**src/rtl/sp_mem_bist.sv**
```systemverilog
// March-test BIST engine for a single-port memory with byte strobes and one-cycle read latency.
// Runs w(P); up r(P)w(~P); down r(~P)w(P); up r(P) and records the first mismatch.
module sp_mem_bist #(
  parameter int WIDTH = 32,
  parameter int DEPTH = 256,
  localparam int AW = $clog2(DEPTH),
  localparam int SW = WIDTH / 8
) (
  input  logic             clk,
  input  logic             rst_n,
  input  logic             start,
  input  logic [WIDTH-1:0] pattern,
  output logic             busy,
  output logic             done,
  output logic             fail,
  output logic [AW-1:0]    fail_addr,
  output logic [WIDTH-1:0] fail_exp,
  output logic [WIDTH-1:0] fail_data,
  output logic             mem_cs,
  output logic             mem_we,
  output logic [AW-1:0]    mem_addr,
  output logic [WIDTH-1:0] mem_wdata,
  output logic [SW-1:0]    mem_wstrb,
  input  logic [WIDTH-1:0] mem_rdata
);

  typedef enum logic [3:0] {
    IDLE, M0_W, M1_R, M1_W, M2_R, M2_W, M3_R, CHECK, DONE
  } state_t;

  typedef struct packed {
    logic             cs;
    logic             we;
    logic [AW-1:0]    addr;
    logic [WIDTH-1:0] wdata;
    logic [SW-1:0]    wstrb;
  } acc_t;

  function automatic acc_t wr_acc(input logic [AW-1:0] a, input logic [WIDTH-1:0] d);
    acc_t r;
    r       = '0;
    r.cs    = 1'b1;
    r.we    = 1'b1;
    r.addr  = a;
    r.wdata = d;
    r.wstrb = '1;
    return r;
  endfunction

  function automatic acc_t rd_acc(input logic [AW-1:0] a);
    acc_t r;
    r      = '0;
    r.cs   = 1'b1;
    r.addr = a;
    return r;
  endfunction

  state_t           state, state_d;
  acc_t             acc_q, acc_d;
  logic [WIDTH-1:0] pat, pat_d;
  logic             cmp_valid, cmp_valid_d;
  logic [AW-1:0]    cmp_addr, cmp_addr_d;
  logic [WIDTH-1:0] cmp_exp, cmp_exp_d;
  logic             busy_d, done_d, fail_d;
  logic [AW-1:0]    fail_addr_d;
  logic [WIDTH-1:0] fail_exp_d, fail_data_d;
  logic             last_up, last_dn, mismatch;

  assign mem_cs    = acc_q.cs;
  assign mem_we    = acc_q.we;
  assign mem_addr  = acc_q.addr;
  assign mem_wdata = acc_q.wdata;
  assign mem_wstrb = acc_q.wstrb;

  assign last_up  = (acc_q.addr == AW'(DEPTH - 1));
  assign last_dn  = (acc_q.addr == '0);
  // Read data for the access sampled on the previous edge is on mem_rdata now.
  assign mismatch = cmp_valid && (mem_rdata != cmp_exp);

  always_comb begin
    // NOTE: every signal gets a default before the case so no path can infer a latch.
    state_d     = state;
    acc_d       = '0;
    pat_d       = pat;
    cmp_valid_d = 1'b0;
    cmp_addr_d  = cmp_addr;
    cmp_exp_d   = cmp_exp;
    busy_d      = busy;
    done_d      = done;
    fail_d      = fail;
    fail_addr_d = fail_addr;
    fail_exp_d  = fail_exp;
    fail_data_d = fail_data;

    if (state == M1_R || state == M2_R || state == M3_R) begin
      cmp_valid_d = 1'b1;
      cmp_addr_d  = acc_q.addr;
      cmp_exp_d   = (state == M2_R) ? ~pat : pat;
    end

    case (state)
      IDLE, DONE: begin
        if (start) begin
          state_d     = M0_W;
          pat_d       = pattern;
          busy_d      = 1'b1;
          done_d      = 1'b0;
          fail_d      = 1'b0;
          fail_addr_d = '0;
          fail_exp_d  = '0;
          fail_data_d = '0;
          acc_d       = wr_acc('0, pattern);
        end
      end
      M0_W: begin
        if (last_up) begin
          state_d = M1_R;
          acc_d   = rd_acc('0);
        end else begin
          acc_d   = wr_acc(acc_q.addr + 1'b1, pat);
        end
      end
      M1_R: begin
        state_d = M1_W;
        acc_d   = wr_acc(acc_q.addr, ~pat);
      end
      M1_W: begin
        state_d = M2_R;
        acc_d   = rd_acc(last_up ? AW'(DEPTH - 1) : acc_q.addr + 1'b1);
        if (!last_up) state_d = M1_R;
      end
      M2_R: begin
        state_d = M2_W;
        acc_d   = wr_acc(acc_q.addr, pat);
      end
      M2_W: begin
        state_d = last_dn ? M3_R : M2_R;
        acc_d   = rd_acc(last_dn ? '0 : acc_q.addr - 1'b1);
      end
      M3_R: begin
        if (last_up) state_d = CHECK;
        else         acc_d   = rd_acc(acc_q.addr + 1'b1);
      end
      CHECK: begin
        state_d = DONE;
        busy_d  = 1'b0;
        done_d  = 1'b1;
      end
      default: state_d = IDLE;
    endcase

    // A mismatch aborts the sweep: the access already on the bus completes, nothing follows.
    if (mismatch) begin
      state_d     = DONE;
      acc_d       = '0;
      cmp_valid_d = 1'b0;
      busy_d      = 1'b0;
      done_d      = 1'b1;
      fail_d      = 1'b1;
      fail_addr_d = cmp_addr;
      fail_exp_d  = cmp_exp;
      fail_data_d = mem_rdata;
    end
  end

  always_ff @(posedge clk or negedge rst_n) begin
    if (!rst_n) begin
      state     <= IDLE;
      acc_q     <= '0;
      pat       <= '0;
      cmp_valid <= 1'b0;
      cmp_addr  <= '0;
      cmp_exp   <= '0;
      busy      <= 1'b0;
      done      <= 1'b0;
      fail      <= 1'b0;
      fail_addr <= '0;
      fail_exp  <= '0;
      fail_data <= '0;
    end else begin
      // NOTE: non-blocking so every register samples the pre-edge values of the others.
      state     <= state_d;
      acc_q     <= acc_d;
      pat       <= pat_d;
      cmp_valid <= cmp_valid_d;
      cmp_addr  <= cmp_addr_d;
      cmp_exp   <= cmp_exp_d;
      busy      <= busy_d;
      done      <= done_d;
      fail      <= fail_d;
      fail_addr <= fail_addr_d;
      fail_exp  <= fail_exp_d;
      fail_data <= fail_data_d;
    end
  end

endmodule

```
**config.mk**
```make
export PLATFORM = ihp-sg13g2
export DESIGN_NAME = sp_mem_bist
export DESIGN_NICKNAME = d
export VERILOG_FILES = /design/src/rtl/sp_mem_bist.sv
export SDC_FILE = /design/constraint.sdc
export NUM_CORES = 1
export LEC_CHECK = 0
export BUFFER_PORTS_ARGS = -buffer_cell sg13g2_buf_2
export CORE_MARGIN = 20
export CORE_UTILIZATION = 50
export DETAILED_ROUTE_END_ITERATION = 8
export GPL_TIMING_DRIVEN = 0
export PLACE_DENSITY = 0.78
export SLEW_MARGIN = 40
export SYNTH_ARGS = -nofsm -noshare
export SYNTH_HDL_FRONTEND = slang
export SYNTH_SLANG_ARGS = --single-unit
export TNS_END_PERCENT = 10
```
**constraint.sdc**
```tcl
create_clock -name clk -period 1.2 [get_ports clk]
set_input_delay 0.12 -clock clk [delete_from_list [all_inputs] [get_ports clk]]
set_output_delay 0.12 -clock clk [all_outputs]
set_load 0.01 [all_outputs]
```
==> results of run 1 <==
## registers in the layout (all words and copies together), names as in the netlist
name       cells
state          4
mem_cs         1
fail_data     32
mem_wstrb      1
fail           1
mem_wdata     32
mem_addr       8
cmp_addr       8
done           1
fail_exp      32
pat           32
fail_addr      8
busy           1
cmp_exp       32
cmp_valid      1
## per-stage QoR
| stage | worst slack, ns | hold WS (ns) | std cells | total power [uW] |
|---|---|---|---|---|
| after floorplan | -0.04726 | 0.2156 | 903 | 17380 |
| after global placement | -1.481 | 0.2754 | 1090 | 20010 |
| after detailed placement | -0.9576 | 0.2780 | 1188 | 20580 |
| after CTS | -0.2445 | 0.04088 | 1351 | 28470 |
| after global routing | -0.4938 | 0.04579 | 1357 | 31330 |
| final | -0.4274 | 0.05906 | 1357 | 30370 |
## cells in the mapped netlist
library cell	n
and4_1	1
a21oi_2	1
nor2b_2	1
nor2_2	1
buf_1	29
xnor2_1	33
nand2b_1	8
and2_1	7
nor2_1	80
a21oi_1	17
nor3_1	6
inv_2	1
a21o_1	7
nand3_1	6
nand3b_1	2
o21ai_1	116
nor2b_1	6
a221oi_1	40
nor4_2	1
buf_2	38
nand4_1	12
and3_1	3
nor3_2	2
xor2_1	32
or3_1	1
inv_1	6
a22oi_1	4
dfrbpq_1	194
nor4_1	4
mux2_1	41
nand2_1	189
buf_4	4
or4_1	4
buf_8	6
## metal layers
layer,GRT usage (%),up-vias,wire (um)
Metal1,-,4148,-
Metal5,0,-,121
Metal4,2.296,43,6638
Metal2,31.43,4524,24900
Metal3,18.75,755,21360
## logic make-up after synthesis
group,count (synthesis),synth area share [%]
compound gates,185,11.67
buf+inv,84,4.795
simple gates,334,16.01
mux,41,4.489
flops,194,57.35
xor+xnor,65,5.693
## worst min-delay path by stage
stage	start	to	slack, ns
2_1_floorplan	rst_n	busy	0.22
6_report	pattern[29]	mem_wdata[29]	0.06
4_1_cts	pattern[29]	mem_wdata[29]	0.04
5_1_grt	pattern[29]	mem_wdata[29]	0.05
3_3_place_gp	cmp_addr[5]	fail_addr[5]	0.28
3_5_place_dp	cmp_addr[4]	fail_addr[4]	0.28
## critical path: stages (launching register included)
cell and delay, ns:
dfrbpq_2 0.20, buf_8 0.07, nand4_1 0.20, o21ai_1 0.18, buf_1 0.11, mux2_1 0.10, nor3_2 0.04, buf_8 0.10
buf_16 0.07, buf_1 0.08, a221oi_1 0.22, nor2_2 0.11
## layout make-up
cell class	count	area share (%)
Clock inverter	2	0.04477
Clock buffer	51	6.246
Multi-Input combinational cell	625	26.98
Sequential cell	194	39.21
Buffer	71	5.604
Inverter	7	0.1716
Timing Repair Buffer	407	21.74
## power by group through the flow
stage | combinational, uW | clock, uW | sequential, uW
2_1_floorplan | 3950 | 0 | 13400
3_3_place_gp | 6530 | 0 | 13500
3_5_place_dp | 7060 | 0 | 13500
4_1_cts | 8980 | 6000 | 13500
5_1_grt | 11200 | 6300 | 13800
6_report | 10600 | 6070 | 13700
## what timing repair did
| action | 4_1_cts | 5_1_grt |
|---|---|---|
| hold buffers | 64 | 0 |
| pin swaps | 43 | 45 |
| setup buffers | 52 | 9 |
| endpoints found under the setup margin | 194 | 190 |
| resized for setup | 224 | 100 |
| endpoints found under the hold margin | 89 | 0 |
==> impl_metrics.env, run 1 <==
export IMPL_max_freq_ghz=0.6145
export IMPL_dp_hpwl_mm=32.34
export IMPL_cp_data_arrival_time_ns=1.87
export IMPL_path_max_fanout=4
export IMPL_violations="fanout limit, setup timing"
export IMPL_area_delta_synth_final_pct=46.72
export IMPL_drv_fanout=1
export IMPL_worstSkewPairLatency_ns=0.39
export IMPL_p_switching_uw=8579
export IMPL_nNetsFinal=1422
export IMPL_r2r_end="mem_wdata[4]"
export IMPL_antenna_found_initial=0
export IMPL_htree_levels=5
export IMPL_ir_drop_mv=23.47
export IMPL_vias=9470
export IMPL_vias_per_cell=6.979
export IMPL_startpoint_type="register"
export IMPL_worst_slew_pin_slew_ns=0.3727
export IMPL_cap_violations=0
export IMPL_finalWirelength_mm=53.02
export IMPL_worstHoldPathCells=3
export IMPL_criticalPathCategory="register to register"
export IMPL_port_buffers=187
export IMPL_clk_pin_slew_ns=0.03
export IMPL_clock_sinks=194
export IMPL_dieArea_um2=49310
export IMPL_hold_violations=0
export IMPL_startpoint="mem_addr[7]"
export IMPL_drc=0
export IMPL_grt_pass1_wl_mm=69.81
export IMPL_chipHeight_um=222.1
export IMPL_seq_area_um2=9533
export IMPL_layout_commonest_cell="buf_2"
export IMPL_drt_iter0_markers=952
export IMPL_status="complete, but fails checks"
export IMPL_synth_seq_cells=194
export IMPL_postLayoutCellArea_um2=24310
export IMPL_endpoint="mem_wdata[4]"
export IMPL_placementRows=47
export IMPL_ios=188
export IMPL_placed_area_um2=18980
export IMPL_diodes=0
export IMPL_synth_largest_area_cell="dfrbpq_1"
export IMPL_drive_gt1_share_pct=32.72
export IMPL_synth_top_area_share_pct=57.35
export IMPL_grt_setup_unrepaired="true"
export IMPL_post_route_util_pct=75.43
export IMPL_core_um2=32230
export IMPL_syn_area_um2=16570
export IMPL_track_usage_pct=12.71
export IMPL_start_util_pct=51.41
export IMPL_fin_worst_skew_ns=0.02255
export IMPL_switching_share_pct=28.24
export IMPL_power_frac_seq_pct=45.0
export IMPL_grt_max_degree=17
export IMPL_slew_headroom_pct=85.13
export IMPL_fin_crit_ns=1.627
export IMPL_synthTopCellsByArea="dfrbpq_1 57%, nand2_1 8.3%, o21ai_1 6.3%"
export IMPL_setup_violations=185
export IMPL_grt_pass1_vias=8996
export IMPL_hold_path_class="input port to register"
export IMPL_worstSetupEndpointType="register"
export IMPL_fin_tns_setup_ns=-43.82
export IMPL_grt_overflow=0
export IMPL_dieWidth_um=222.1
export IMPL_pwr_share_clk_pct=20.0
export IMPL_worst_slack_ns=-0.4274
export IMPL_reg2reg_slack_ns=-0.43
export IMPL_reg2reg_from="mem_addr[7]"
export IMPL_period_share_pct=135.6
export IMPL_p_per_area_nw_per_um2=1249
export IMPL_ant_nets=0
export IMPL_ys_warnings_count=1
export IMPL_combPwrFrac_pct=35.0
export IMPL_crit_required_ns=1.44
export IMPL_numCtsBuffers=49
export IMPL_wl_per_cell_um=39.07
export IMPL_synthesis_area_per_instance_um2=18.35
export IMPL_nWellTaps=0
export IMPL_leakage_uw=0.7713
export IMPL_syn_instance_count=903
export IMPL_seq_area_frac_synth_pct=57.35
export IMPL_p_int_uw=21790
export IMPL_cts_max_path_buffers=3
export IMPL_multiInputGateArea_um2=6561
export IMPL_netlist_cell_type_count=34
export IMPL_rr_worst_depth=11
export IMPL_first_pass_iters=5
export IMPL_cts_root_buf="buf_8"
export IMPL_final_max_slew_viol_count=0
export IMPL_cts_tree="done"
export IMPL_mostFrequentLayoutCells="217 x buf_2, 178 x dfrbpq_1, 159 x nand2_1, 116 x o21ai_1, 110 x buf_1"
export IMPL_syn_nets=970
export IMPL_place_gp_congestion=0.5225
export IMPL_fillers=1187
Note: power is estimated with default switching activity, not from simulation.
==> run 2, diff against run 1 <==
==> constraint.sdc (replaced) <==
create_clock -name clk -period 1.2 [get_ports clk]
set_input_delay 0.06 -clock clk [delete_from_list [all_inputs] [get_ports clk]]
set_output_delay 0.06 -clock clk [all_outputs]
set_load 0.01 [all_outputs]
==> run 2 against run 1 <==
Against the previous run: the run still ends with fanout limit, setup timing unresolved; global-route usage is 0.095 points higher; critical path depth fell by 2; die area unchanged; total power shrank 1.0%; sequential share of layout area up 0.29 points.
==> impl_metrics.env, run 2 (synthesis results as in run 1) <==
export IMPL_core_um2=32230
export IMPL_antenna_found_initial=0
export IMPL_worstSkewPairLatency_ns=0.39
export IMPL_max_stage_delay_ns=0.26
export IMPL_top_usage_layer="Metal2"
export IMPL_grt_setup_unrepaired="true"
export IMPL_port_buffers=187
export IMPL_ir_drop_mv=15.07
export IMPL_track_usage_pct=12.80
export IMPL_grt_overflow=0
export IMPL_dieArea_um2=49310
export IMPL_drv_fanout=1
export IMPL_instances_no_fill=1359
export IMPL_chipHeight_um=222.1
export IMPL_mostFrequentLayoutCells="220 x buf_2, 178 x dfrbpq_1, 167 x nand2_1, 116 x o21ai_1, 111 x buf_1"
export IMPL_cp_data_arrival_time_ns=1.84
export IMPL_status="complete, but fails checks"
export IMPL_max_freq_ghz=0.6261
export IMPL_drive_gt1_share_pct=32.23
export IMPL_dp_cells=1188
export IMPL_diodes=0
export IMPL_cts_max_path_buffers=3
export IMPL_grt_pass1_vias=9036
export IMPL_first_pass_iters=4
export IMPL_slew_headroom_pct=84.54
export IMPL_violations="fanout limit, setup timing"
export IMPL_use_metal3_pct=18.83
export IMPL_crit_chain="xnor2_1 > nand4_1 > nor4_2 > a21oi_2 > buf_8 > buf_16 > buf_16 > buf_2 > o21ai_1"
export IMPL_hold_violations=0
export IMPL_cts_root_buf="buf_8"
export IMPL_ios=188
export IMPL_worst_slack_ns=-0.3972
export IMPL_leakage_uw=0.7797
export IMPL_worstSetupEndpointType="register"
export IMPL_place_gp_congestion=0.5225
export IMPL_vias=9344
export IMPL_start_util_pct=51.41
export IMPL_grt_pass1_wl_mm=70.41
export IMPL_fin_crit_ns=1.597
export IMPL_nWellTaps=0
export IMPL_numCtsBuffers=49
export IMPL_crit_required_ns=1.44
export IMPL_reg2reg_slack_ns=-0.40
export IMPL_metal2_usage_pct=31.79
export IMPL_finalWirelength_mm=51.66
export IMPL_cpMaxStageDelayCell="nand4_1"
export IMPL_drc=0
export IMPL_cap_violations=0
export IMPL_period_share_pct=133.1
export IMPL_dp_slack_ns=-0.9576
export IMPL_ant_nets=0
export IMPL_dp_hpwl_mm=32.34
export IMPL_fin_worst_skew_ns=0.01977
export IMPL_placementRows=47
export IMPL_area_delta_synth_final_pct=45.63
export IMPL_criticalPathCategory="register to register"
export IMPL_dieWidth_um=222.1
export IMPL_crit_family="simple AND/OR/NAND/NOR gates"
export IMPL_final_max_slew_viol_count=0
export IMPL_grt_max_degree=17
export IMPL_cts_tree="done"
export IMPL_path_max_fanout=8
export IMPL_clk_pin_slew_ns=0.03
export IMPL_vias_per_cell=6.876
export IMPL_clock_sinks=194
export IMPL_wl_per_cell_um=38.01
export IMPL_nNetsFinal=1424
export IMPL_htree_levels=5
export IMPL_startpoint_type="register"
export IMPL_hold_path_class="input port to register"
export IMPL_p_per_area_nw_per_um2=1246
export IMPL_use_metal4_pct=2.260
export IMPL_post_route_util_pct=74.87
export IMPL_setup_violations=175
export IMPL_path_common_cell="buf_16"
export IMPL_layout_commonest_cell="buf_2"
export IMPL_drt_iter0_markers=844
export IMPL_worst_slew_pin_slew_ns=0.3877
export IMPL_path_buf_inv=4
==> run 2: cell types whose count changed in the layout (fill, tap and decap cells not counted), sizes merged <==
cell and change:
buf +2
==> run 2: power breakdown <==
group	total, uW	internal [uW]	switching (uW)
Combinational	10300	5340	5010
Sequential	13600	12300	1320
Clock	6080	3980	2100
==> run 2: routing by layer <==
metal / share of wire [%] / wire length [um]
Metal2: 47 / 24370
Metal3: 41 / 21260
Metal4: 11 / 5913
Metal5: 0.21 / 106
==> run 2: repair_timing <==
| action | 4_1_cts | 5_1_grt |
|---|---|---|
| hold endpoints to repair | 96 | 2 |
| setup buffers | 52 | 10 |
| endpoints found under the setup margin | 194 | 190 |
| hold buffers | 63 | 1 |
| pin swaps | 43 | 41 |
| resized for setup | 224 | 87 |
==> run 2: area by class of cell <==
type,count,area [um2]
Buffer,71,1252
Timing Repair Buffer,409,5242
Fill cell,1187,8099
Clock inverter,2,10.89
Multi-Input combinational cell,625,6537
Inverter,7,41.73
Sequential cell,194,9533
Clock buffer,51,1519
==> run 2: per-stage QoR <==
stage	hold slack [ns]	TNS [ns]	power, uW	area [um2]
CTS	-0.1144	-23.23	28470	23350
floorplan	0.1556	-1.320	17380	16580
global placement	0.2309	-306.31	20010	18270
global route	0.08937	-49.58	31100	24140
detailed placement	0.2344	-106.22	20580	18980
finish	0.07133	-45.68	30060	24140
==> run 2: path summary, 6_finish.rpt <==
path,start,endpoint,cells past startpoint
min reg2reg,cmp_addr[1],fail_addr[1],2
min in group asynchronous,rst_n,fail_exp[9],3
max in group asynchronous,rst_n,pat[30],5
min,start,mem_wstrb[2],5
max,cmp_exp[23],fail_data[16],9
max reg2reg,cmp_exp[23],fail_data[16],9
==> run 2: worst min-delay path: cells and delay by family <==
family                 cells  cell delay (ns)
AND/OR/NAND/NOR            2             0.10
buffers and inverters      1             0.07
AO/OA/AOI/OAI              2             0.18
==> run 3, diff against run 2 <==
--- a/config.mk
+++ b/config.mk
@@ -10,7 +10,8 @@
 export CORE_UTILIZATION = 50
 export DETAILED_ROUTE_END_ITERATION = 8
 export GPL_TIMING_DRIVEN = 0
-export PLACE_DENSITY = 0.78
+export PLACE_DENSITY = 0.75
+export SETUP_SLACK_MARGIN = 0.3
 export SLEW_MARGIN = 40
 export SYNTH_ARGS = -nofsm -noshare
 export SYNTH_HDL_FRONTEND = slang
==> constraint.sdc (replaced) <==
create_clock -name clk -period 1.83 [get_ports clk]
set_input_delay 0.0915 -clock clk [delete_from_list [all_inputs] [get_ports clk]]
set_output_delay 0.0915 -clock clk [all_outputs]
set_load 0.01 [all_outputs]
==> run 3 against run 2 <==
Against the previous run: the flow finishes with violations (fanout limit); combinational power is 49% lower; first-iteration DRC count is 25% lower; sequential power is 35% lower; final cell count is 2.0% lower; critical path type unchanged; critical endpoint is now fail_exp[23]; largest cell class unchanged.
==> impl_metrics.env, run 3 (synthesis results as in run 1) <==
export IMPL_core_um2=32230
export IMPL_worst_slack_ns=0.2727
export IMPL_period_share_pct=85.10
export IMPL_vias=8327
export IMPL_grt_pass1_wl_mm=62.70
export IMPL_track_usage_pct=11.29
export IMPL_path_common_cell="buf_2"
export IMPL_nNetsFinal=1399
export IMPL_cap_violations=0
export IMPL_cts_root_buf="buf_8"
export IMPL_diodes=0
export IMPL_clock_sinks=194
export IMPL_mostFrequentLayoutCells="245 x buf_2, 189 x nand2_1, 184 x dfrbpq_1, 116 x o21ai_1, 108 x buf_1"
export IMPL_dp_hpwl_mm=32.34
export IMPL_post_route_util_pct=69.23
export IMPL_worstSetupEndpointType="register"
export IMPL_grt_overflow=0
export IMPL_final_max_slew_viol_count=0
export IMPL_drc=0
export IMPL_setup_violations=0
export IMPL_antenna_found_initial=0
export IMPL_hold_path_class="input port to register"
export IMPL_wl_per_cell_um=32.03
export IMPL_finalWirelength_mm=42.66
export IMPL_grt_max_degree=17
export IMPL_grt_pass1_vias=8505
export IMPL_slew_headroom_pct=88.35
export IMPL_dieWidth_um=222.1
export IMPL_criticalPathCategory="register to register"
export IMPL_cp_data_arrival_time_ns=1.80
export IMPL_htree_levels=5
export IMPL_ir_drop_mv=18.65
export IMPL_port_buffers=187
export IMPL_numCtsBuffers=49
export IMPL_path_max_fanout=8
export IMPL_placed_area_um2=18990
export IMPL_leakage_uw=0.8246
export IMPL_worstSkewPairLatency_ns=0.39
export IMPL_max_freq_ghz=0.6421
export IMPL_drive_gt1_share_pct=27.03
export IMPL_status="complete, but fails checks"
export IMPL_dieArea_um2=49310
export IMPL_ant_nets=0
export IMPL_crit_chain="xnor2_1 > nand4_1 > nor4_2 > a21oi_2 > buf_2 > buf_4 > buf_2 > buf_2 > nand2_1 > o21ai_1"
export IMPL_dp_slack_ns=-0.3309
export IMPL_startpoint_type="register"
export IMPL_vias_per_cell=6.252
export IMPL_first_pass_iters=5
export IMPL_drv_fanout=1
export IMPL_instances_no_fill=1332
export IMPL_hold_ws_ns=0.09160
export IMPL_start_util_pct=51.41
export IMPL_chipHeight_um=222.1
export IMPL_cts_max_path_buffers=3
export IMPL_p_per_area_nw_per_um2=806.0
export IMPL_clk_pin_slew_ns=0.03
export IMPL_ios=188
export IMPL_crit_required_ns=2.07
export IMPL_violations="fanout limit"
export IMPL_hold_violations=0
export IMPL_grt_setup_unrepaired="true"
export IMPL_layout_commonest_cell="buf_2"
export IMPL_fin_worst_skew_ns=0.02222
export IMPL_drt_iter0_markers=636
export IMPL_placementRows=47
export IMPL_cts_tree="done"
export IMPL_worst_slew_pin_slew_ns=0.2920
export IMPL_cpMaxStageDelayCell="nor4_2"
export IMPL_postLayoutCellArea_um2=22320
export IMPL_nWellTaps=0
export IMPL_dp_cells=1189
export IMPL_area_delta_synth_final_pct=34.65
export IMPL_place_gp_congestion=0.5298
export IMPL_max_stage_delay_ns=0.21
export IMPL_fin_crit_ns=1.557
[run 3: changes by cell type in the layout (fill, tap and decap cells not counted), sizes merged]
| cell | delta |
|---|---|
| buf | -27 |
[run 3: worst paths after layout]
check	from	to	slack, ns	cells past startpoint
worst min-delay path	start	mem_wstrb[2]	0.09	5
worst max register to register	cmp_exp[31]	fail_exp[23]	0.27	10
worst min register to register	cmp_addr[4]	fail_addr[4]	0.28	2
min in group asynchronous	rst_n	pat[13]	0.24	3
worst max-delay path	cmp_exp[31]	fail_exp[23]	0.27	10
max in group asynchronous	rst_n	cmp_exp[25]	0.93	5
[run 3: area by class of cell]
| type | count | area (um2) |
|---|---|---|
| Clock inverter | 2 | 10.89 |
| Buffer | 77 | 847.3 |
| Sequential cell | 194 | 9522 |
| Timing Repair Buffer | 378 | 4055 |
| Inverter | 7 | 39.92 |
| Clock buffer | 49 | 1504 |
| Fill cell | 1405 | 9919 |
| Multi-Input combinational cell | 625 | 6336 |
[run 3: routing by layer]
layer	track usage [%]	wire (um)	vias up
Metal1	-	-	4092
Metal2	27.83	21130	3912
Metal3	17.78	19030	321
Metal4	0.7023	2485	2
Metal5	0	9	-
[run 3: critical path: cells and delay by family, from the launching register on]
kind                      cells  cell delay, ns
DFF                           1            0.20
and+or+nand+nor               3            0.47
AOI/OAI and AO/OA             2            0.18
xor gates and xnor gates      1            0.12
buffers and inverters         4            0.46
[run 3: what timing repair did]
action                                 CTS  global route
setup buffers                            9            19
pin swaps                               12            23
gates resized for setup                 64            44
endpoints found under the hold margin   95             0
hold buffers                            64             0
setup endpoints to repair              172           168
[run 3: where the power goes]
part           internal (uW)  total, uW  switching (uW)
Combinational           2560       5250            2690
Sequential              8070       8840             770
Clock                   2600       3900            1300
[run 3: through the flow]
| step | total power [uW] | TNS, ns |
|---|---|---|
| 6_report | 17990 | 0 |
| 5_1_grt | 18790 | 0 |
| 4_1_cts | 17680 | 0 |
| 3_5_place_dp | 13480 | -6.200 |
| 3_3_place_gp | 13120 | -151.85 |
| 2_1_floorplan | 11400 | 0 |
